===== src/rtl/loop_buffer_drain_intel_pkg.sv =====
// Shared definitions for the loop-buffer drain: FSM encoding, clog2 and
// skid-depth legality check.
package loop_buffer_drain_intel_pkg;

  typedef enum logic {IDLE = 1'b0, READ = 1'b1} state_e;

  function automatic int clog2(input int v);
    int r;
    r = 0;
    for (int i = 0; i < 32; i++) if ((1 << r) < v) r++;
    return r;
  endfunction

  // The skid must absorb every read already in flight when m_ready drops.
  function automatic bit skid_depth_ok(input int depth, input int lat);
    return (lat >= 1) && (depth >= lat + 2) && ((depth & (depth - 1)) == 0);
  endfunction

endpackage


===== src/rtl/loop_buffer_drain_intel_drain_skid_fifo.sv =====
// Synchronous FIFO whose head is always a flop, so m_data/m_last come
// straight from storage and never from the write path.
module drain_skid_fifo
  import loop_buffer_drain_intel_pkg::*;
#(
  parameter int WIDTH = 65,
  parameter int DEPTH = 8
) (
  input  logic             clk,
  input  logic             rst,
  input  logic             wr_en,
  input  logic [WIDTH-1:0] wr_data,
  input  logic             rd_en,
  output logic [WIDTH-1:0] rd_data,
  output logic             valid
);
  localparam int AW = clog2(DEPTH);

  logic [WIDTH-1:0] mem [DEPTH];
  logic [AW-1:0]    wr_ptr, rd_ptr;
  logic [AW:0]      count;
  logic             pop;

  assign valid   = (count != '0);
  assign rd_data = mem[rd_ptr];
  assign pop     = rd_en && valid;

  always_ff @(posedge clk or posedge rst) begin
    if (rst) begin
      wr_ptr <= '0;
      rd_ptr <= '0;
      count  <= '0;
      for (int i = 0; i < DEPTH; i++) mem[i] <= '0;
    end else begin
      if (wr_en) begin
        mem[wr_ptr] <= wr_data;
        wr_ptr      <= wr_ptr + AW'(1);
      end
      if (pop) rd_ptr <= rd_ptr + AW'(1);
      case ({wr_en, pop})
        2'b10:   count <= count + (AW+1)'(1);
        2'b01:   count <= count - (AW+1)'(1);
        default: count <= count;
      endcase
    end
  end

endmodule


===== src/rtl/loop_buffer_drain_intel.sv =====
// Drains whole blocks from a loop buffer into a credit-limited skid FIFO,
// tagging each block with its info word until its last word is accepted.
module loop_buffer_drain_intel
  import loop_buffer_drain_intel_pkg::*;
#(
  parameter int RDATA_WIDTH  = 64,
  parameter int RADDR_WIDTH  = 8,
  parameter int READ_LATENCY = 3,
  parameter int INFO_WIDTH   = 256,
  parameter int SKID_DEPTH   = 8
) (
  input  logic                   clk,
  input  logic                   rst,
  output logic [RADDR_WIDTH-1:0] rd_addr,
  input  logic [RDATA_WIDTH-1:0] rd_data,
  input  logic                   rd_vld,
  input  logic [INFO_WIDTH-1:0]  rd_info,
  output logic                   rd_rdy,
  output logic [RDATA_WIDTH-1:0] m_data,
  output logic                   m_valid,
  output logic                   m_last,
  output logic [INFO_WIDTH-1:0]  m_info,
  input  logic                   m_ready
);
  localparam int CW = clog2(SKID_DEPTH) + 1;
  localparam logic [RADDR_WIDTH-1:0] ADDR_MAX = '1;

  if (!skid_depth_ok(SKID_DEPTH, READ_LATENCY)) begin : g_bad_skid_depth
    $error("SKID_DEPTH must be a power of 2 and >= READ_LATENCY+2");
  end

  state_e                  state, state_nxt;
  logic [RADDR_WIDTH-1:0]  addr;
  logic [CW-1:0]           outstanding;
  logic                    credit, issue, start, last_issue, pop;
  logic [READ_LATENCY:0]   vld_pipe, last_pipe;
  logic [READ_LATENCY-1:0] vld_q, last_q;
  logic [RDATA_WIDTH:0]    fifo_head;
  logic [INFO_WIDTH-1:0]   info_q [2];
  logic                    info_wr, info_rd;
  logic [1:0]              info_cnt;

  // Outstanding counts both in-flight reads and FIFO contents, so the FIFO
  // can never be asked to take more than it holds.
  assign credit     = (outstanding < CW'(SKID_DEPTH));
  assign last_issue = issue && (addr == ADDR_MAX);
  assign rd_rdy     = last_issue;
  assign rd_addr    = addr;

  always_ff @(posedge clk or posedge rst) begin
    if (rst) state <= IDLE;
    else     state <= state_nxt;
  end

  always_comb begin
    state_nxt = state;
    issue     = 1'b0;
    start     = 1'b0;
    case (state)
      IDLE: if (rd_vld && (info_cnt != 2'd2)) begin
        start     = 1'b1;
        state_nxt = READ;
      end
      READ: if (credit) begin
        issue = 1'b1;
        if (addr == ADDR_MAX) state_nxt = IDLE;
      end
      default: state_nxt = IDLE;
    endcase
  end

  always_ff @(posedge clk or posedge rst) begin
    if (rst)        addr <= '0;
    else if (start) addr <= '0;
    else if (issue) addr <= addr + RADDR_WIDTH'(1);
  end

  assign vld_pipe  = {vld_q, issue};
  assign last_pipe = {last_q, last_issue};

  always_ff @(posedge clk or posedge rst) begin
    if (rst) begin
      vld_q  <= '0;
      last_q <= '0;
    end else begin
      vld_q  <= vld_pipe[READ_LATENCY-1:0];
      last_q <= last_pipe[READ_LATENCY-1:0];
    end
  end

  drain_skid_fifo #(.WIDTH(RDATA_WIDTH + 1), .DEPTH(SKID_DEPTH)) u_skid (
    .clk     (clk),
    .rst     (rst),
    .wr_en   (vld_pipe[READ_LATENCY]),
    .wr_data ({last_pipe[READ_LATENCY], rd_data}),
    .rd_en   (m_ready),
    .rd_data (fifo_head),
    .valid   (m_valid)
  );

  assign {m_last, m_data} = fifo_head;
  assign pop              = m_valid && m_ready;

  always_ff @(posedge clk or posedge rst) begin
    if (rst) outstanding <= '0;
    else case ({issue, pop})
      2'b10:   outstanding <= outstanding + CW'(1);
      2'b01:   outstanding <= outstanding - CW'(1);
      default: outstanding <= outstanding;
    endcase
  end

  // Two entries let the next block start issuing while the previous block's
  // tail is still draining through the skid.
  always_ff @(posedge clk or posedge rst) begin
    if (rst) begin
      info_q[0] <= '0;
      info_q[1] <= '0;
      info_wr   <= 1'b0;
      info_rd   <= 1'b0;
      info_cnt  <= '0;
    end else begin
      if (start) begin
        info_q[info_wr] <= rd_info;
        info_wr         <= ~info_wr;
      end
      if (pop && m_last) info_rd <= ~info_rd;
      case ({start, pop && m_last})
        2'b10:   info_cnt <= info_cnt + 2'd1;
        2'b01:   info_cnt <= info_cnt - 2'd1;
        default: info_cnt <= info_cnt;
      endcase
    end
  end

  assign m_info = info_q[info_rd];

endmodule


===== config.mk =====
export PLATFORM = ihp-sg13g2
export DESIGN_NAME = loop_buffer_drain_intel
export DESIGN_NICKNAME = d
export VERILOG_FILES = /design/src/rtl/loop_buffer_drain_intel_pkg.sv /design/src/rtl/loop_buffer_drain_intel_drain_skid_fifo.sv /design/src/rtl/loop_buffer_drain_intel.sv
export SDC_FILE = /design/constraint.sdc
export NUM_CORES = 2
export LEC_CHECK = 0
export ABC_AREA = 1
export BUFFER_PORTS_ARGS = -buffer_cell sg13g2_buf_1
export CAP_MARGIN = 20
export CORE_MARGIN = 25
export CORE_UTILIZATION = 40
export CTS_CLUSTER_SIZE = 5
export DETAILED_ROUTE_END_ITERATION = 10
export GPL_TIMING_DRIVEN = 0
export PLACE_DENSITY = 0.69
export SLEW_MARGIN = 20
export SYNTH_ARGS = -nofsm -noshare
export SYNTH_HDL_FRONTEND = slang
export SYNTH_SLANG_ARGS = --single-unit
export TNS_END_PERCENT = 10

===== constraint.sdc =====
create_clock -name clk -period 24.4 [get_ports clk]
set_input_delay 2.44 -clock clk [delete_from_list [all_inputs] [get_ports clk]]
set_output_delay 2.44 -clock clk [all_outputs]
set_load 0.005 [all_outputs]

==> metrics.json <==
{
  "critical_path_required": {"value": 21.96, "unit": "ns"},
  "layout_setup_ws": {"value": 18.93, "unit": "ns"},
  "cp-end-kind": {"value": "primary output"},
  "post_synth_num_cell_types": {"value": 30},
  "synth_cells": {"value": 4764},
  "layout_worst_path_cycle_share": {"value": 0.224},
  "detailedRoute.firstIterationViolations": {"value": 3724},
  "tritoncts": {"value": "built"},
  "failed_checks": {"value": "max-fanout violations"},
  "crit_top_cell": {"value": "sg13g2_buf_1"},
  "global_route.overflow_total": {"value": 0},
  "clk_pin_slew_worst_paths": {"value": 0.02, "unit": "ns"},
  "global_route_usage_sum": {"value": 0.132},
  "vias_per_cell": {"value": 6.97},
  "cts.repair.resized": {"value": 0},
  "synth_seq_area_share": {"value": 0.607},
  "worst_slew_margin_relative_to_its_limit": {"value": 0.771},
  "syn_to_final_growth": {"value": 24.3, "unit": "%"},
  "vdd_ir_drop_max": {"value": 1.81, "unit": "mV"},
  "worst_path_largest_cell_delay": {"value": 0.41, "unit": "ns"},
  "max_cap_violations": {"value": 0},
  "core_area": {"value": 213000, "unit": "um^2"},
  "worstPathMaxFanout": {"value": 8},
  "critical_path_arrival": {"value": 3.03, "unit": "ns"},
  "clock_sink_count": {"value": 1065},
  "hold_path.class": {"value": "flop to flop"},
  "antenna_found_initial": {"value": 10},
  "gpl.final_weighted_congestion": {"value": 0.633},
  "fin_util": {"value": 0.501},
  "report.final.slew_viol_count": {"value": 0},
  "cts_made_buffers": {"value": 262},
  "syn_nets": {"value": 5088},
  "fmax": {"value": 0.183, "unit": "GHz"},
  "yosys_register_bits": {"value": 1065},
  "run_status": {"value": "finished with violations"},
  "clk_path_buf_depth": {"value": 4},
  "power_switching": {"value": 2120, "unit": "uW"},
  "synth_largest_area_cell": {"value": "sg13g2_dfrbpq_1"},
  "worstReg2RegStart": {"value": "info_cnt[0]$_DFFE_PP0P_"},
  "critPathSlowestCell": {"value": "sg13g2_buf_1"},
  "h_tree_levels": {"value": 5},
  "power.share.clock": {"value": 0.293},
  "share_of_post_route_cells_with_drive_strength_above_1": {"value": 0.0766},
  "setup_viol": {"value": 0},
  "detail-route-antenna-nets": {"value": 0},
  "buffer_ports.inserted": {"value": 654},
  "fill_cells": {"value": 11600},
  "post_synth.cell_area_avg": {"value": 18.0, "unit": "um^2"},
  "vias": {"value": 43300},
  "p_int": {"value": 5680, "unit": "uW"},
  "remaining_drc_errors": {"value": 0},
  "category_of_the_worst_setup_path_launch_point": {"value": "flop"},
  "power.switching_fraction": {"value": 0.272},
  "clock-root-buffer": {"value": "sg13g2_buf_16"},
  "num_antenna_cells": {"value": 0},
  "initial_utilization": {"value": 0.403},
  "first_global_vias": {"value": 43300},
  "hold_buffer_count_at_cts": {"value": 0},
  "syn-cell-area": {"value": 85900, "unit": "um^2"},
  "fp-row-count": {"value": 122},
  "static-leakage-power": {"value": 7.49, "unit": "uW"},
  "die_y": {"value": 514, "unit": "um"},
  "critical_path_launch_point": {"value": "u_skid.rd_ptr[2]$_DFFE_PP0P_"},
  "layout.nets": {"value": 6526},
  "dominant_cells_by_area_after_synthesis": {"value": "sg13g2_dfrbpq_1 61%, sg13g2_o21ai_1 11%, sg13g2_nand2_1 9.1%, sg13g2_mux2_1 6.4%, sg13g2_inv_1 2.4%"},
  "ios": {"value": 655},
  "timing.critical_path.cells": {"value": "buf_1 > inv_1 > buf_2 > buf_1 > buf_1 > buf_1 > buf_1 > buf_1 > o21ai_1 > buf_1"},
  "period_needed": {"value": 5.47, "unit": "ns"},
  "synth.yosys.warnings": {"value": 1},
  "layout_commonest_cell": {"value": "sg13g2_buf_1"},
  "maximum_number_of_pins_on_one_net_before_global_route_repair": {"value": 17},
  "final_cell_mix": {"value": "1347 x sg13g2_buf_1, 1081 x sg13g2_nand2_1, 1077 x sg13g2_o21ai_1, 1065 x sg13g2_dfrbpq_1, 376 x sg13g2_inv_1"},
  "dp_hpwl": {"value": 218000, "unit": "um"},
  "die_area": {"value": 264000, "unit": "um^2"},
  "worst-slew-pin-transition": {"value": 0.574, "unit": "ns"},
  "skew": {"value": 0.0138, "unit": "ns"},
  "drt_first_pass_iters": {"value": 5},
  "pre_cts_slack": {"value": 19.44, "unit": "ns"},
  "grt_setup_unrepaired": {"value": "no"},
  "power.density_cell_area": {"value": 73.1, "unit": "nW/um^2"},
  "hold_violation_count_in_the_final_report": {"value": 0},
  "min-delay-start": {"value": "vld_q[1]$_DFF_PP0_"},
  "tapCellCount": {"value": 0},
  "wire_length_of_the_first_global_routing_pass": {"value": 385000, "unit": "um"},
  "drt-total-wl": {"value": 279000, "unit": "um"},
  "die_w": {"value": 514, "unit": "um"},
  "wl_per_cell": {"value": 44.9, "unit": "um"},
  "clk-insertion-delay-late": {"value": 0.44, "unit": "ns"},
  "max_fanout_violation_count": {"value": 1},
  "p_seq_frac": {"value": 0.459},
  "synthDominantCellAreaShare": {"value": 0.607},
  "comb_power_share": {"value": 0.248},
  "crit_type": {"value": "flop to primary output"},
  "post_cts_setup_buffer_count": {"value": 0}
}
[cells in the mapped netlist]
master,number
sg13g2_nand2_1,1081
sg13g2_o21ai_1,1077
sg13g2_dfrbpq_1,1065
sg13g2_inv_1,376
sg13g2_mux2_1,303
sg13g2_buf_1,173
sg13g2_buf_2,139
sg13g2_nand2b_1,98
sg13g2_a221oi_1,94
sg13g2_a22oi_1,76
sg13g2_a21oi_1,74
sg13g2_nand3_1,55
sg13g2_buf_4,40
sg13g2_nor2_1,26
sg13g2_a21o_1,18
sg13g2_nor2b_1,15
sg13g2_xnor2_1,11
sg13g2_nand2_2,7
sg13g2_nor3_1,6
sg13g2_buf_8,5
sg13g2_nor4_1,5
sg13g2_xor2_1,5
sg13g2_nor2_2,3
sg13g2_nor2b_2,3
sg13g2_and2_2,2
sg13g2_inv_2,2
sg13g2_inv_4,2
sg13g2_and2_1,1
sg13g2_and3_1,1
sg13g2_nand3b_1,1
[worst paths after layout]
check                      slack [ns]  depth (start not counted)                          end
max in group asynchronous       20.24                          9  u_skid.mem[296]$_DFFE_PP0P_
min reg2reg                      0.19                          0           vld_q[2]$_DFF_PP0_
max reg2reg                     21.89                         14       info_q[31]$_DFFE_PP0P_
min                              0.19                          0           vld_q[2]$_DFF_PP0_
min in group asynchronous        2.72                          4      info_q[448]$_DFFE_PP0P_
max                             18.93                         10                   m_data[62]
[layout make-up]
cell class,instances,area [um^2],area share
plain buffers,357,3220,0.0301
multi-input cells,2962,28500,0.266
inverters,380,2080,0.0195
clock buffers,273,12400,0.116
flip-flops and latches,1065,52200,0.488
repair buffers,1174,8520,0.0798
[power by group through the flow]
stage          Clock, uW  Combinational, uW  Sequential (uW)
2_1_floorplan          0               1020             3700
3_3_place_gp           0               1730             3820
3_5_place_dp           0               1880             3580
4_1_cts             2270               1900             3570
5_1_grt             2340               2080             3620
6_report            2290               1940             3580
[state kept, by name, summed over array words and instances (netlist names)]
register / count
u_skid.count: 4
u_skid.rd_ptr: 3
u_skid.wr_ptr: 3
info_wr: 1
info_rd: 1
vld_q: 3
info_q: 512
outstanding: 4
rd_addr: 8
state: 1
info_cnt: 2
last_q: 3
u_skid.mem: 520
[per-layer routing]
metal,GRT usage,vias up,wire length (um)
Metal1,-,19700,-
Metal2,0.295,21100,124000
Metal3,0.221,2282,130000
Metal4,0.0141,139,22400
Metal5,0.00399,-,3100
[per-stage QoR]
step | setup TNS (ns) | cells | power, uW | area [um^2] | hold slack [ns]
3_3_place_gp | -2925.63 | 5418 | 5550 | 90700 | 0.186
6_report | 0 | 6211 | 7810 | 107000 | 0.192
2_1_floorplan | 0 | 4764 | 4720 | 85900 | 0.184
4_1_cts | 0 | 6211 | 7750 | 107000 | 0.190
3_5_place_dp | 0 | 5938 | 5470 | 94500 | 0.186
5_1_grt | 0 | 6211 | 8040 | 107000 | 0.192
[cell families after synthesis]
| group | share of synthesized area |
|---|---|
| AOI/OAI and AO/OA | 0.150 |
| and+or+nand+nor | 0.115 |
| DFF | 0.607 |
| buffers and inverters | 0.0617 |
| muxes | 0.0640 |
| xor gates and xnor gates | 0.00270 |
[worst max-delay path: cells and delay by family, from the launching register on]
kind,cells,cell delay (ns)
buffers and inverters,9,2.11
AOI/OAI and AO/OA,1,0.32
DFF,1,0.16
Power figures use the tool's default switching activity.
